[src/rtl/sm_addsub_pkg.sv]
// Shared ALU function codes for the signed-magnitude add/subtract unit.
// The control FSM and the datapath both import these constants.
package sm_addsub_pkg;

  localparam logic [2:0] ALU_PASS_INC = 3'b000;
  localparam logic [2:0] ALU_ADD      = 3'b001;
  localparam logic [2:0] ALU_SUB      = 3'b010;
  localparam logic [2:0] ALU_DEC      = 3'b011;
  localparam logic [2:0] ALU_PASSB    = 3'b100;
  localparam logic [2:0] ALU_CMPA     = 3'b111;

endpackage

[src/rtl/sm_addsub_datapath_if.sv]
// Strobe/operand/status bundle between the control FSM (master) and the datapath (slave).
// The avf status line exists only when SMDP_OVERFLOW_EN is defined.
interface sm_addsub_datapath_if #(parameter int WIDTH = 4);

  logic [WIDTH-1:0] a_in;
  logic             as_in;
  logic [WIDTH-1:0] b_in;
  logic             bs_in;
  logic             S2, S1, S0, Cin;
  logic             L, X, Y, Z, W;
  logic             S;
  logic             E;
  logic [WIDTH-1:0] a_out;
  logic             as_out;
`ifdef SMDP_OVERFLOW_EN
  logic             avf;
`endif

  modport master (
    output a_in, as_in, b_in, bs_in, S2, S1, S0, Cin, L, X, Y, Z, W,
    input  S, E, a_out, as_out
`ifdef SMDP_OVERFLOW_EN
    , input avf
`endif
  );

  modport slave (
    input  a_in, as_in, b_in, bs_in, S2, S1, S0, Cin, L, X, Y, Z, W,
    output S, E, a_out, as_out
`ifdef SMDP_OVERFLOW_EN
    , output avf
`endif
  );

endinterface

[src/rtl/sm_alu.sv]
// Combinational ALU for the datapath: WIDTH+1 bit sum, carry taken from bit WIDTH.
module sm_alu
  import sm_addsub_pkg::*;
#(
  parameter int WIDTH = 4
) (
  input  logic [WIDTH-1:0] a,
  input  logic [WIDTH-1:0] b,
  input  logic [2:0]       sel,
  input  logic             cin,
  output logic [WIDTH-1:0] result,
  output logic             carry
);

  logic [WIDTH:0] sum;
  logic [WIDTH:0] cin_ext;

  assign cin_ext = {{WIDTH{1'b0}}, cin};

  // Pass/complement functions never produce a carry, so Cin is ignored for them.
  always_comb begin
    sum = '0;
    case (sel)
      ALU_PASS_INC: sum = {1'b0, a} + cin_ext;
      ALU_ADD:      sum = {1'b0, a} + {1'b0, b} + cin_ext;
      ALU_SUB:      sum = {1'b0, a} + {1'b0, ~b} + cin_ext;
      ALU_DEC:      sum = {1'b0, a} + {1'b0, {WIDTH{1'b1}}} + cin_ext;
      ALU_CMPA:     sum = {1'b0, ~a};
      ALU_PASSB:    sum = {1'b0, b};
      default:      sum = {1'b0, b};
    endcase
  end

  assign result = sum[WIDTH-1:0];
  assign carry  = sum[WIDTH];

endmodule

[src/rtl/sm_addsub_datapath.sv]
// Register/ALU datapath of the signed-magnitude add/subtract unit.
// Optional AVF overflow flop and avf output are built when SMDP_OVERFLOW_EN is defined.
module sm_addsub_datapath
  import sm_addsub_pkg::*;
#(
  parameter int WIDTH = 4
) (
  input  logic                 clk,
  input  logic                 reset,
  sm_addsub_datapath_if.slave  bus
);

  logic [WIDTH-1:0] a_q;
  logic             as_q;
  logic [WIDTH-1:0] b_q;
  logic             bs_q;
  logic             e_q;
  logic [2:0]       sel;
  logic [WIDTH-1:0] alu_result;
  logic             alu_carry;
  logic             a_is_zero;

  assign sel       = {bus.S2, bus.S1, bus.S0};
  assign a_is_zero = (a_q == '0);

  sm_alu #(.WIDTH(WIDTH)) u_alu (
    .a      (a_q),
    .b      (b_q),
    .sel    (sel),
    .cin    (bus.Cin),
    .result (alu_result),
    .carry  (alu_carry)
  );

  // Priority: reset, then X, then the independent L/Y/Z/W group.
  // W tests the registered A, so it sees the value before a coinciding L.
  always_ff @(posedge clk) begin
    if (reset) begin
      a_q  <= '0;
      as_q <= 1'b0;
      b_q  <= '0;
      bs_q <= 1'b0;
      e_q  <= 1'b0;
    end else if (bus.X) begin
      a_q  <= bus.a_in;
      as_q <= bus.as_in;
      b_q  <= bus.b_in;
      bs_q <= bus.bs_in;
      e_q  <= 1'b0;
    end else begin
      if (bus.L) begin
        a_q <= alu_result;
        if (sel == ALU_ADD || sel == ALU_SUB) begin
          e_q <= alu_carry;
        end
      end
      if (bus.Y) begin
        bs_q <= ~bs_q;
      end
      if (bus.Z) begin
        as_q <= ~as_q;
      end
      if (bus.W && a_is_zero) begin
        as_q <= 1'b0;
      end
    end
  end

`ifdef SMDP_OVERFLOW_EN
  logic avf_q;

  // Sticky: once an add overflows, it stays set until new operands arrive.
  always_ff @(posedge clk) begin
    if (reset || bus.X) begin
      avf_q <= 1'b0;
    end else if (bus.L && sel == ALU_ADD && alu_carry) begin
      avf_q <= 1'b1;
    end
  end

  assign bus.avf = avf_q;
`endif

  assign bus.S      = as_q ^ bs_q;
  assign bus.E      = e_q;
  assign bus.a_out  = a_q;
  assign bus.as_out = as_q;

endmodule

[src/flat_wrapper.sv]
// flat-port wrapper written by rule: the top's interface ports become plain ports
module sm_addsub_datapath_flat import sm_addsub_pkg::*;
#(
  parameter int WIDTH = 4
)
  (clk, reset, bus_a_in, bus_as_in, bus_b_in, bus_bs_in, bus_S2, bus_S1, bus_S0, bus_Cin, bus_L, bus_X, bus_Y, bus_Z, bus_W, bus_S, bus_E, bus_a_out, bus_as_out);
  sm_addsub_datapath_if #(.WIDTH(WIDTH)) bus_i ();
  input  logic clk;
  input  logic reset;
  input wire logic [$bits(bus_i.a_in)-1:0] bus_a_in;
  input wire logic [$bits(bus_i.as_in)-1:0] bus_as_in;
  input wire logic [$bits(bus_i.b_in)-1:0] bus_b_in;
  input wire logic [$bits(bus_i.bs_in)-1:0] bus_bs_in;
  input wire logic [$bits(bus_i.S2)-1:0] bus_S2;
  input wire logic [$bits(bus_i.S1)-1:0] bus_S1;
  input wire logic [$bits(bus_i.S0)-1:0] bus_S0;
  input wire logic [$bits(bus_i.Cin)-1:0] bus_Cin;
  input wire logic [$bits(bus_i.L)-1:0] bus_L;
  input wire logic [$bits(bus_i.X)-1:0] bus_X;
  input wire logic [$bits(bus_i.Y)-1:0] bus_Y;
  input wire logic [$bits(bus_i.Z)-1:0] bus_Z;
  input wire logic [$bits(bus_i.W)-1:0] bus_W;
  output wire logic [$bits(bus_i.S)-1:0] bus_S;
  output wire logic [$bits(bus_i.E)-1:0] bus_E;
  output wire logic [$bits(bus_i.a_out)-1:0] bus_a_out;
  output wire logic [$bits(bus_i.as_out)-1:0] bus_as_out;
  assign bus_i.a_in = bus_a_in;
  assign bus_i.as_in = bus_as_in;
  assign bus_i.b_in = bus_b_in;
  assign bus_i.bs_in = bus_bs_in;
  assign bus_i.S2 = bus_S2;
  assign bus_i.S1 = bus_S1;
  assign bus_i.S0 = bus_S0;
  assign bus_i.Cin = bus_Cin;
  assign bus_i.L = bus_L;
  assign bus_i.X = bus_X;
  assign bus_i.Y = bus_Y;
  assign bus_i.Z = bus_Z;
  assign bus_i.W = bus_W;
  assign bus_S = bus_i.S;
  assign bus_E = bus_i.E;
  assign bus_a_out = bus_i.a_out;
  assign bus_as_out = bus_i.as_out;
  sm_addsub_datapath #(.WIDTH(WIDTH)) u_core (.clk(clk), .reset(reset), .bus(bus_i));
endmodule
[config.mk]
export PLATFORM = ihp-sg13g2
export DESIGN_NAME = sm_addsub_datapath_flat
export DESIGN_NICKNAME = d
export VERILOG_FILES = /design/src/rtl/sm_addsub_pkg.sv /design/src/rtl/sm_addsub_datapath_if.sv /design/src/rtl/sm_alu.sv /design/src/rtl/sm_addsub_datapath.sv /design/src/flat_wrapper.sv
export SDC_FILE = /design/constraint.sdc
export NUM_CORES = 1
export LEC_CHECK = 0
export BUFFER_PORTS_ARGS = -buffer_cell sg13g2_buf_2
export CAP_MARGIN = 20
export CORE_MARGIN = 25
export CORE_UTILIZATION = 51
export DETAILED_ROUTE_END_ITERATION = 10
export PLACE_DENSITY_LB_ADDON = 0.3
export REMOVE_ABC_BUFFERS = 1
export SETUP_SLACK_MARGIN = 0.05
export SLEW_MARGIN = 0
export SYNTH_ARGS = -nofsm -noshare
export SYNTH_HDL_FRONTEND = slang
export SYNTH_HIERARCHICAL = 1
export SYNTH_SLANG_ARGS = --single-unit
export TNS_END_PERCENT = 20
[constraint.sdc]
create_clock -name clk -period 1.74 [get_ports clk]
set_input_delay 0.174 -clock clk [delete_from_list [all_inputs] [get_ports clk]]
set_output_delay 0.174 -clock clk [all_outputs]
set_load 0.005 [all_outputs]
==> results of run 1 <==
## kinds of logic (layout without fill, tap and decap cells)
kind of cell	Yosys count	count (layout)
AOI/OAI and AO/OA	46	46
xor gates and xnor gates	11	11
buffers and inverters	21	54
DFF	11	11
muxes	7	7
other	1	11
and+or+nand+nor	78	78
## repair_timing
item | 4_1_cts | 5_1_grt
endpoints found under the hold margin | 0 | 0
resized for setup | 0 | 1
endpoints found under the setup margin | 0 | 1
## layer usage
metal	routed length [um]	GRT usage, %	share of wire, %
Metal5	10	0	0.21
Metal4	226	0.0338	4.7
Metal3	2080	7.41	43
Metal2	2500	13.4	52
## final cells by class
cell class | count | share of cell area (%)
clock buffer | 3 | 1.08
clock inverter | 1 | 0.216
inverter | 9 | 2.02
multi-input combinational | 142 | 58.1
sequential | 11 | 21.5
tie | 11 | 3.17
timing repair buffer | 41 | 13.9
## worst reg2reg max path, stage by stage (launching register included)
cell and delay, ns:
dfrbpq_2 0.25, buf_2 0.14, inv_2 0.09, a22oi_1 0.19, o21ai_1 0.15, nand3b_1 0.08, a21oi_1 0.07, or4_1 0.21
mux2_1 0.12, nor2_1 0.06, nor3_1 0.04
## final timing paths
path                                    start                          endpoint  slack, ns  depth (start not counted)
max          u_core/bus.a_out[1]$_SDFFE_PP0P_  u_core/bus.a_out[3]$_SDFFE_PP0P_       0.25                         10
min                                     reset        u_core/b_q[2]$_SDFFE_PP0P_       0.14                          2
max reg2reg  u_core/bus.a_out[1]$_SDFFE_PP0P_  u_core/bus.a_out[3]$_SDFFE_PP0P_       0.25                         10
min reg2reg        u_core/b_q[2]$_SDFFE_PP0P_        u_core/b_q[2]$_SDFFE_PP0P_       0.37                          2
## flip-flops by register name (all words and copies together), names as in the netlist
signal,cells
u_core/b_q,4
u_core/bs_q,1
u_core/bus.E,1
u_core/bus.a_out,4
u_core/bus.as_out,1
## stage by stage
| stage | hold slack (ns) | area (um^2) | utilization (%) | power (mW) |
|---|---|---|---|---|
| floorplan | 0.227 | 2130 | - | 0.492 |
| global placement | 0.327 | 2480 | 58.8 | 0.560 |
| detailed placement | 0.331 | 2480 | 58.8 | 0.565 |
| CTS | 0.140 | 2520 | 59.6 | 0.656 |
| global route | 0.132 | 2520 | 59.6 | 0.691 |
| finish | 0.140 | 2520 | 59.6 | 0.655 |
## synth_stat cells, types with 7 or more instances
library cell and number:
mux2_1 7, nor2_1 16, a21oi_1 10, dfrbpq_1 11
a221oi_1 10, inv_1 8, o21ai_1 19, nor3_1 8
nand2_1 16, xnor2_1 7, nand2b_1 9
## power groups by stage
stage | logic (mW) | registers, mW | clock network (mW)
floorplan | 0.112 | 0.381 | 0
global placement | 0.180 | 0.380 | 0
detailed placement | 0.185 | 0.380 | 0
CTS | 0.186 | 0.374 | 0.0959
global route | 0.209 | 0.376 | 0.106
finish | 0.187 | 0.374 | 0.0936
==> out/metrics.csv, run 1 <==
stage,metric,value,unit
timing,max_freq,673,MHz
final_layout,nNetsFinal,240,
final_layout,fin_cells,218,
final_layout,areaGrowthSynthToFinish,11.6,%
outcome,status,"complete, no violations",
floorplanning,io_pins,28,
power,intPower,0.482,mW
final_layout,diodes,0,
yosys,synth_top_area_share,23.9,%
job,cap_violations,0,
power,clockPowerShare,14.3,%
timing,rsz0062_at_grt,false,
cts,cts_root_buffer,buf_2,
power,swShare,26.3,%
yosys,ys_seq_elements,11,
setup_path,crit_buf_inv,2,
routing,ant_nets,0,
timing,worstMarginPinSlew,0.330,ns
cts,htreeDepth,1,
placed_design,preCtsSetupSlack,0.211,ns
timing,relSlewSlack,86.8,%
placed_design,gp_congestion,0.495,
global_route,grt_antenna_before_repair,0,
routing,drt-total-wl,4.82,mm
global_route,grt_pass1_wl,7.96,mm
cts,tritoncts,built,
final_layout,fillers,258,
routing,drc,0,
timing,setup_ws,0.253,ns
setup_path,endpoint_kind,flop,
setup_path,worstSetupPathType,reg -> reg,
timing,drv_fanout,0,
yosys,synth.mux.area_fraction,5.63,%
setup_path,start_kind,flop,
timing,setup_viol,0,
placed_design,port_buffers,27,
timing,fin_crit,1.49,ns
timing,slew_viol_final,0,
yosys,synth_compound_area_share,21.7,%
yosys,syn_area_per_cell,12.9,um^2
floorplanning,n_tap_cell,0,
timing,clock_skew,0.00305,ns
yosys,synth-simple-area-share,30.5,%
final_layout,regArea,541,um^2
yosys,synth_seq_area_share,23.9,%
placed_design,place_inst,214,
power,power_density,260,nW/um^2
yosys,synth_xor_area_share,7.07,%
floorplanning,core,4230,um^2
yosys,synth_warnings,5,
global_route,grt_start_max_net_pins,9,
timing,post-route-period-util,85.5,%
setup_path,cp_max_fo,8,
floorplanning,fp.dieW,117,um
cts,cts_sinks,11,
timing,hold_viol_final,0,
final_layout,layout_commonest_cell,buf_2,
routing,firstDrtPassIters,4,
setup_path,cp_slowest_cell,dfrbpq_2,
setup_path,path_cells,"buf_2, inv_2, a22oi_1, o21ai_1, nand3b_1, a21oi_1, or4_1, mux2_1, nor2_1, nor3_1",
timing,fin_setup_tns,0,ns
yosys,ys_types,31,
routing,vias_per_cell,6.29,
power,leakage,115,nW
setup_path,critical-path-top-delay-family,compound AO/OA/AOI/OAI gates,
cts,clkLatencyLatePin,0.17,ns
routing,wl_per_cell,22.1,um
setup_path,cp.required,1.81,ns
cts,post-cts-setup-buffers,0,
final_layout,final_cell_mix,"buf_2 (32), o21ai_1 (19), nor2_1 (16), nand2_1 (16), buf_1 (12)",
yosys,ys_top_cells_by_area,"dfrbpq_1 (24%), o21ai_1 (7.6%), a221oi_1 (6.4%), mux2_1 (5.6%), nand2_1 (5.1%)",
power,ir_drop,0.00207,V
yosys,netlist_instances,175,
power,power_frac_seq,57.1,%
floorplanning,start_util,53.4,%
placed_design,dp_hpwl,3.98,mm
yosys,synth_comb_area_leader,simple AND/OR/NAND/NOR gates,
global_route,grt_use_total,5.04,%
cts,cts_made_buffers,3,
setup_path,cp.arrival,1.55,ns
routing,num_vias,1371,
final_layout,drive_above_1_share,16.5,%
floorplanning,die_y,117,um
cts,clockBufferDepth,2,
setup_path,max_stage_delay,0.25,ns
yosys,ys.flop_type,dfrbpq_1,
power,p_switching,0.172,mW
final_layout,multi_input_area,1460,um^2
worst_hold_path,min_path_type,in -> reg,
global_route,grt.overflow.total,0,
power,pwr-share-comb,28.6,%
floorplanning,std_cell_rows,17,
floorplanning,dieArea,13600,um^2
cts,clk_pin_slew_worst_paths,0.07,ns
cts,ctsHoldBuffers,0,
yosys,synth_top_area_cell,dfrbpq_1,
global_route,grt_pass1_vias,1317,
yosys,syn_area,2260,um^2
routing,drt_iter0_drc,171,
No activity file was read; power rests on OpenSTA's default activity.
==> run 2, diff against run 1 <==
--- a/config.mk
+++ b/config.mk
@@ -9,6 +9,7 @@
 export CAP_MARGIN = 20
 export CORE_MARGIN = 25
 export CORE_UTILIZATION = 51
+export CTS_BUF_LIST = sg13g2_buf_8
 export DETAILED_ROUTE_END_ITERATION = 10
 export PLACE_DENSITY_LB_ADDON = 0.3
 export REMOVE_ABC_BUFFERS = 1
==> run 2 against run 1 <==
Against the previous run:
- largest cell class unchanged
- first-iteration DRC count fell by 2.3%
- via count increased by 0.73%
- sequential share of layout area shrank 0.42 points
- clock skew fell by 0.0020 ns
- utilization grew 0.99 points
- die area unchanged
- sequential power about the same
- hold slack better by 0.052 ns
- clock-buffer cell count stayed put
==> out/metrics.csv, run 2 (synthesis gave the netlist of run 1 again) <==
stage,metric,value,unit,change
setup_path,r2r_slack,0.22,ns,was 0.25 ns
routing,firstDrtPassIters,4,,unchanged
timing,fin_setup_tns,0,ns,unchanged
final_layout,final_cell_mix,"buf_2 (29), o21ai_1 (19), nor2_1 (16), nand2_1 (16), buf_1 (12)",,"was buf_2 (32), o21ai_1 (19), nor2_1 (16), nand2_1 (16), buf_1 (12)"
placed_design,dp_hpwl,3.98,mm,unchanged
cts,cts_root_buffer,buf_8,,was buf_2
final_layout,regArea,539,um^2,was 541 um^2
timing,worstMarginPinSlew,0.321,ns,was 0.330 ns
placed_design,port_buffers,27,,unchanged
power,leakage,114,nW,was 115 nW
setup_path,worstReg2RegStart,u_core/bus.a_out[1]$_SDFFE_PP0P_,,unchanged
timing,clock_skew,0.00105,ns,was 0.00305 ns
outcome,status,"complete, no violations",,unchanged
final_layout,nNetsFinal,240,,unchanged
cts,clk_pin_slew_worst_paths,0.03,ns,was 0.07 ns
global_route,grt.overflow.total,0,,unchanged
timing,rsz0062_at_grt,false,,unchanged
global_route,grt_pass1_vias,1317,,unchanged
global_route,grt_start_max_net_pins,9,,unchanged
power,power_density,297,nW/um^2,was 260 nW/um^2
final_layout,drive_above_1_share,16.1,%,was 16.5%
setup_path,cp_slowest_cell,dfrbpq_1,,was dfrbpq_2
cts,clockBufferDepth,2,,unchanged
timing,whs,0.192,ns,was 0.140 ns
floorplanning,start_util,53.4,%,unchanged
setup_path,cp_max_fo,8,,unchanged
setup_path,worstSetupPathType,reg -> reg,,unchanged
routing,vias_per_cell,6.33,,was 6.29
floorplanning,die_y,117,um,unchanged
timing,hold_viol_final,0,,unchanged
floorplanning,std_cell_rows,17,,unchanged
setup_path,startpoint,u_core/bus.a_out[1]$_SDFFE_PP0P_,,unchanged
setup_path,max_stage_delay,0.26,ns,was 0.25 ns
placed_design,place_inst,214,,unchanged
placed_design,place_area,2480,um^2,unchanged
timing,max_freq,658,MHz,was 673 MHz
placed_design,preCtsSetupSlack,0.211,ns,unchanged
setup_path,endpoint_kind,flop,,unchanged
global_route,grt_use_total,5.03,%,was 5.04%
timing,setup_ws,0.220,ns,was 0.253 ns
setup_path,cp.arrival,1.53,ns,was 1.55 ns
routing,drt_iter0_drc,167,,was 171
routing,wl_per_cell,22.2,um,was 22.1 um
floorplanning,dieArea,13600,um^2,unchanged
job,cap_violations,0,,unchanged
timing,post-route-period-util,87.3,%,was 85.5%
cts,tritoncts,built,,unchanged
timing,drv_fanout,0,,unchanged
final_layout,final_util,60.6,%,was 59.6%
setup_path,timing.rr.end,u_core/bus.a_out[3]$_SDFFE_PP0P_,,unchanged
global_route,grt_pass1_wl,8.03,mm,was 7.96 mm
cts,cts_sinks,11,,unchanged
setup_path,path_cells,"buf_2, inv_2, a22oi_1, o21ai_1, nand3b_1, a21oi_1, or4_1, mux2_1, nor2_1, nor3_1",,unchanged
final_layout,diodes,0,,unchanged
power,ir_drop,0.00236,V,was 0.00207 V
timing,slew_viol_final,0,,unchanged
floorplanning,n_tap_cell,0,,unchanged
global_route,grt_antenna_before_repair,0,,unchanged
timing,relSlewSlack,87.2,%,was 86.8%
setup_path,cp.required,1.75,ns,was 1.81 ns
routing,ant_nets,0,,unchanged
setup_path,start_kind,flop,,unchanged
floorplanning,core,4230,um^2,unchanged
placed_design,gp_congestion,0.495,,unchanged
routing,drc,0,,unchanged
floorplanning,fp.dieW,117,um,unchanged
cts,post-cts-setup-buffers,0,,unchanged
final_layout,finalInstanceArea,2560,um^2,was 2520 um^2
floorplanning,io_pins,28,,unchanged
timing,fin_crit,1.52,ns,was 1.49 ns
final_layout,fillers,255,,was 258
worst_hold_path,min_path_type,in -> reg,,unchanged
final_layout,layout_commonest_cell,buf_2,,unchanged
final_layout,multi_input_area,1460,um^2,unchanged
routing,drt-total-wl,4.83,mm,was 4.82 mm
cts,clkLatencyLatePin,0.13,ns,was 0.17 ns
routing,num_vias,1381,,was 1371
timing,setup_viol,0,,unchanged
setup_path,endpoint,u_core/bus.a_out[3]$_SDFFE_PP0P_,,unchanged
cts,cts_made_buffers,3,,unchanged
final_layout,areaGrowthSynthToFinish,13.4,%,was 11.6%
cts,htreeDepth,1,,unchanged
cts,ctsResizeCount,0,,unchanged
cts,ctsHoldBuffers,0,,unchanged
setup_path,ff2ff_path_depth,10,,unchanged
power,finalPower,0.760,mW,was 0.655 mW
final_layout,fin_cells,218,,unchanged
[run 2: worst max-delay path, delay by kind of cell, from the launching register on]
family / cells / cell delay (ns)
flops: 1 / 0.26
compound gates: 3 / 0.39
buf+inv: 2 / 0.24
mux: 1 / 0.12
simple gates: 4 / 0.39
[run 2: cell type report]
cell class	instances	share of cell area, %
clock buffer	3	2.76
clock inverter	1	0.213
inverter	9	1.98
multi-input combinational	142	57.2
sequential	11	21.0
tie	11	3.12
timing repair buffer	41	13.7
[run 2: how the worst min path moves through the flow]
stage                                      end   from  depth (start not counted)
floorplan           u_core/b_q[0]$_SDFFE_PP0P_  reset                          1
global placement    u_core/b_q[2]$_SDFFE_PP0P_  reset                          2
detailed placement  u_core/b_q[2]$_SDFFE_PP0P_  reset                          2
CTS                 u_core/b_q[2]$_SDFFE_PP0P_  reset                          2
global route        u_core/b_q[2]$_SDFFE_PP0P_  reset                          2
finish              u_core/b_q[2]$_SDFFE_PP0P_  reset                          2
[run 2: where the power goes]
group	total [mW]	switching (mW)	internal [mW]
registers	0.377	0.0159	0.361
logic	0.187	0.0992	0.0879
clock network	0.196	0.0672	0.129
total	0.760	0.182	0.578
[run 2: per-layer routing]
layer | global-route usage, % | routed length, um | part of all wire (%) | up-vias
Metal5 | 0 | 0 | 0 | -
Metal4 | 0 | 302 | 6.3 | 0
Metal3 | 7.38 | 2090 | 43 | 67
Metal2 | 13.5 | 2440 | 51 | 610
Metal1 | - | - | - | 704
==> run 3, diff against run 2 <==
--- a/config.mk
+++ b/config.mk
@@ -6,13 +6,11 @@
 export NUM_CORES = 1
 export LEC_CHECK = 0
 export BUFFER_PORTS_ARGS = -buffer_cell sg13g2_buf_2
-export CAP_MARGIN = 20
 export CORE_MARGIN = 25
 export CORE_UTILIZATION = 51
 export CTS_BUF_LIST = sg13g2_buf_8
 export DETAILED_ROUTE_END_ITERATION = 10
 export PLACE_DENSITY_LB_ADDON = 0.3
-export REMOVE_ABC_BUFFERS = 1
 export SETUP_SLACK_MARGIN = 0.05
 export SLEW_MARGIN = 0
 export SYNTH_ARGS = -nofsm -noshare
==> run 3 against run 2 <==
Against the previous run:
- final area is 0.14% higher
- clock skew is 0.00096 ns lower
- die area stayed put
- first-iteration DRC count is 3.0% lower
- largest power group unchanged
- clock power is 3% lower
- register-to-register slack hardly changed
==> out/metrics.csv, run 3 (synthesis gave the netlist of run 1 again) <==
stage,metric,value,unit,change
final_layout,final_cell_mix,"buf_2 (27), o21ai_1 (19), nor2_1 (16), nand2_1 (16), buf_1 (15)",,"was buf_2 (29), o21ai_1 (19), nor2_1 (16), nand2_1 (16), buf_1 (12)"
final_layout,multi_input_area,1460,um^2,unchanged
routing,wl_metal2,2.50,mm,was 2.44 mm
timing,hold_viol_final,0,,unchanged
cts,post-cts-setup-buffers,0,,unchanged
cts,cts_root_buffer,buf_8,,unchanged
placed_design,port_buffers,27,,unchanged
setup_path,ff2ff_path_depth,10,,unchanged
global_route,grt_pass1_wl,7.93,mm,was 8.03 mm
cts,cts_sinks,11,,unchanged
placed_design,gp_congestion,0.511,,was 0.495
floorplanning,dieArea,13600,um^2,unchanged
timing,setup_viol,0,,unchanged
final_layout,areaGrowthSynthToFinish,13.6,%,was 13.4%
global_route,grt.overflow.total,0,,unchanged
cts,ctsHoldBuffers,0,,unchanged
setup_path,worstSetupPathType,reg -> reg,,unchanged
timing,drv_fanout,0,,unchanged
final_layout,finalInstanceArea,2560,um^2,about the same
floorplanning,start_util,53.4,%,unchanged
worst_hold_path,hold_depth,2,,unchanged
global_route,grt_use_total,4.90,%,was 5.03%
cts,clkLatencyLatePin,0.12,ns,was 0.13 ns
cts,cts_made_buffers,3,,unchanged
global_route,grt_antenna_before_repair,0,,unchanged
timing,fin_setup_tns,0,ns,unchanged
cts,clk_pin_slew_worst_paths,0.03,ns,about the same
routing,wl_metal3,2.01,mm,was 2.09 mm
routing,num_vias,1348,,was 1381
setup_path,endpoint_kind,flop,,unchanged
routing,vias_per_cell,6.16,,was 6.33
placed_design,place_area,2490,um^2,was 2480 um^2
routing,drt-total-wl,4.74,mm,was 4.83 mm
setup_path,start_kind,flop,,unchanged
floorplanning,die_y,117,um,unchanged
placed_design,dp_hpwl,4.00,mm,was 3.98 mm
floorplanning,fp.dieW,117,um,unchanged
cts,tritoncts,built,,unchanged
timing,rsz0062_at_grt,false,,unchanged
routing,route.metal4.wl,234,um,was 302 um
cts,ctsResizeCount,0,,unchanged
routing,wl_per_cell,21.7,um,was 22.2 um
timing,max_freq,663,MHz,was 658 MHz
timing,post-route-period-util,86.7,%,was 87.3%
setup_path,cp_max_fo,7,,was 8
power,leakage,117,nW,was 114 nW
job,cap_violations,0,,unchanged
power,power_density,295,nW/um^2,was 297 nW/um^2
setup_path,cp.arrival,1.52,ns,was 1.53 ns
power,ir_drop,0.00261,V,was 0.00236 V
final_layout,fillers,229,,was 255
floorplanning,std_cell_rows,17,,unchanged
final_layout,layout_commonest_cell,buf_2,,unchanged
final_layout,nNetsFinal,241,,was 240
final_layout,drive_above_1_share,15.1,%,was 16.1%
global_route,grt_pass1_vias,1329,,was 1317
cts,htreeDepth,1,,unchanged
floorplanning,core,4230,um^2,unchanged
routing,drt_iter0_drc,162,,was 167
timing,relSlewSlack,90.8,%,was 87.2%
timing,worstMarginPinSlew,0.232,ns,was 0.321 ns
final_layout,diodes,0,,unchanged
final_layout,regArea,539,um^2,unchanged
setup_path,cp.required,1.75,ns,about the same
timing,fin_crit,1.51,ns,was 1.52 ns
routing,ant_nets,0,,unchanged
outcome,status,"complete, no violations",,unchanged
timing,clock_skew,0.0000841,ns,was 0.00105 ns
global_route,grt_start_max_net_pins,9,,unchanged
timing,slew_viol_final,0,,unchanged
routing,routed.top_layer,Metal4,,unchanged
floorplanning,io_pins,28,,unchanged
routing,drc,0,,unchanged
cts,clockBufferDepth,2,,unchanged
floorplanning,n_tap_cell,0,,unchanged
routing,firstDrtPassIters,4,,unchanged
worst_hold_path,min_path_type,in -> reg,,unchanged
run 3: cell count changes in the layout (fill, tap and decap cells not counted), sizes merged:
cell,previous run,this run
buf,44,45
run 3: worst paths after layout:
path                                          from                                to  slack, ns
setup / recovery  u_core/bus.a_out[1]$_SDFFE_PP0P_  u_core/bus.a_out[3]$_SDFFE_PP0P_       0.23
setup reg to reg  u_core/bus.a_out[1]$_SDFFE_PP0P_  u_core/bus.a_out[3]$_SDFFE_PP0P_       0.23
hold / removal                               reset        u_core/b_q[2]$_SDFFE_PP0P_       0.21
hold reg to reg         u_core/b_q[0]$_SDFFE_PP0P_        u_core/b_q[0]$_SDFFE_PP0P_       0.36
run 3: layout make-up:
type,instances,area share [%]
Clock buffer,3,2.76
Clock inverter,1,0.212
Inverter,9,1.98
Multi-Input combinational cell,142,57.1
Sequential cell,11,21.0
Tie cell,11,3.11
Timing Repair Buffer,42,13.8
run 3: power breakdown:
group	switching, mW	internal, mW
sequential	0.0157	0.361
combinational	0.0991	0.0877
clock	0.0627	0.129
total	0.177	0.578
run 3: metal layers:
| metal | vias up | track usage (%) |
|---|---|---|
| Metal5 | - | 0 |
| Metal4 | 0 | 0 |
| Metal3 | 43 | 6.99 |
| Metal2 | 600 | 13.4 |
| Metal1 | 705 | - |
run 3: worst max-delay path, cell delays in order (launching register included):
cell and delay (ns):
dfrbpq_1 0.24, buf_1 0.14, a22oi_1 0.10, a22oi_1 0.19
o21ai_1 0.15, nand3b_1 0.07, a21oi_1 0.07, or4_1 0.22
mux2_1 0.12, nor2_1 0.06, nor3_1 0.04
run 3: through the flow:
stage | util [%] | power, mW | hold WS (ns) | std cells | setup slack (ns)
floorplan | - | 0.521 | 0.277 | 185 | 0.390
global placement | 58.9 | 0.559 | 0.336 | 215 | 0.311
detailed placement | 58.9 | 0.563 | 0.343 | 215 | 0.276
CTS | 60.7 | 0.757 | 0.209 | 219 | 0.261
global route | 60.7 | 0.795 | 0.213 | 219 | 0.123
finish | 60.7 | 0.755 | 0.212 | 219 | 0.231
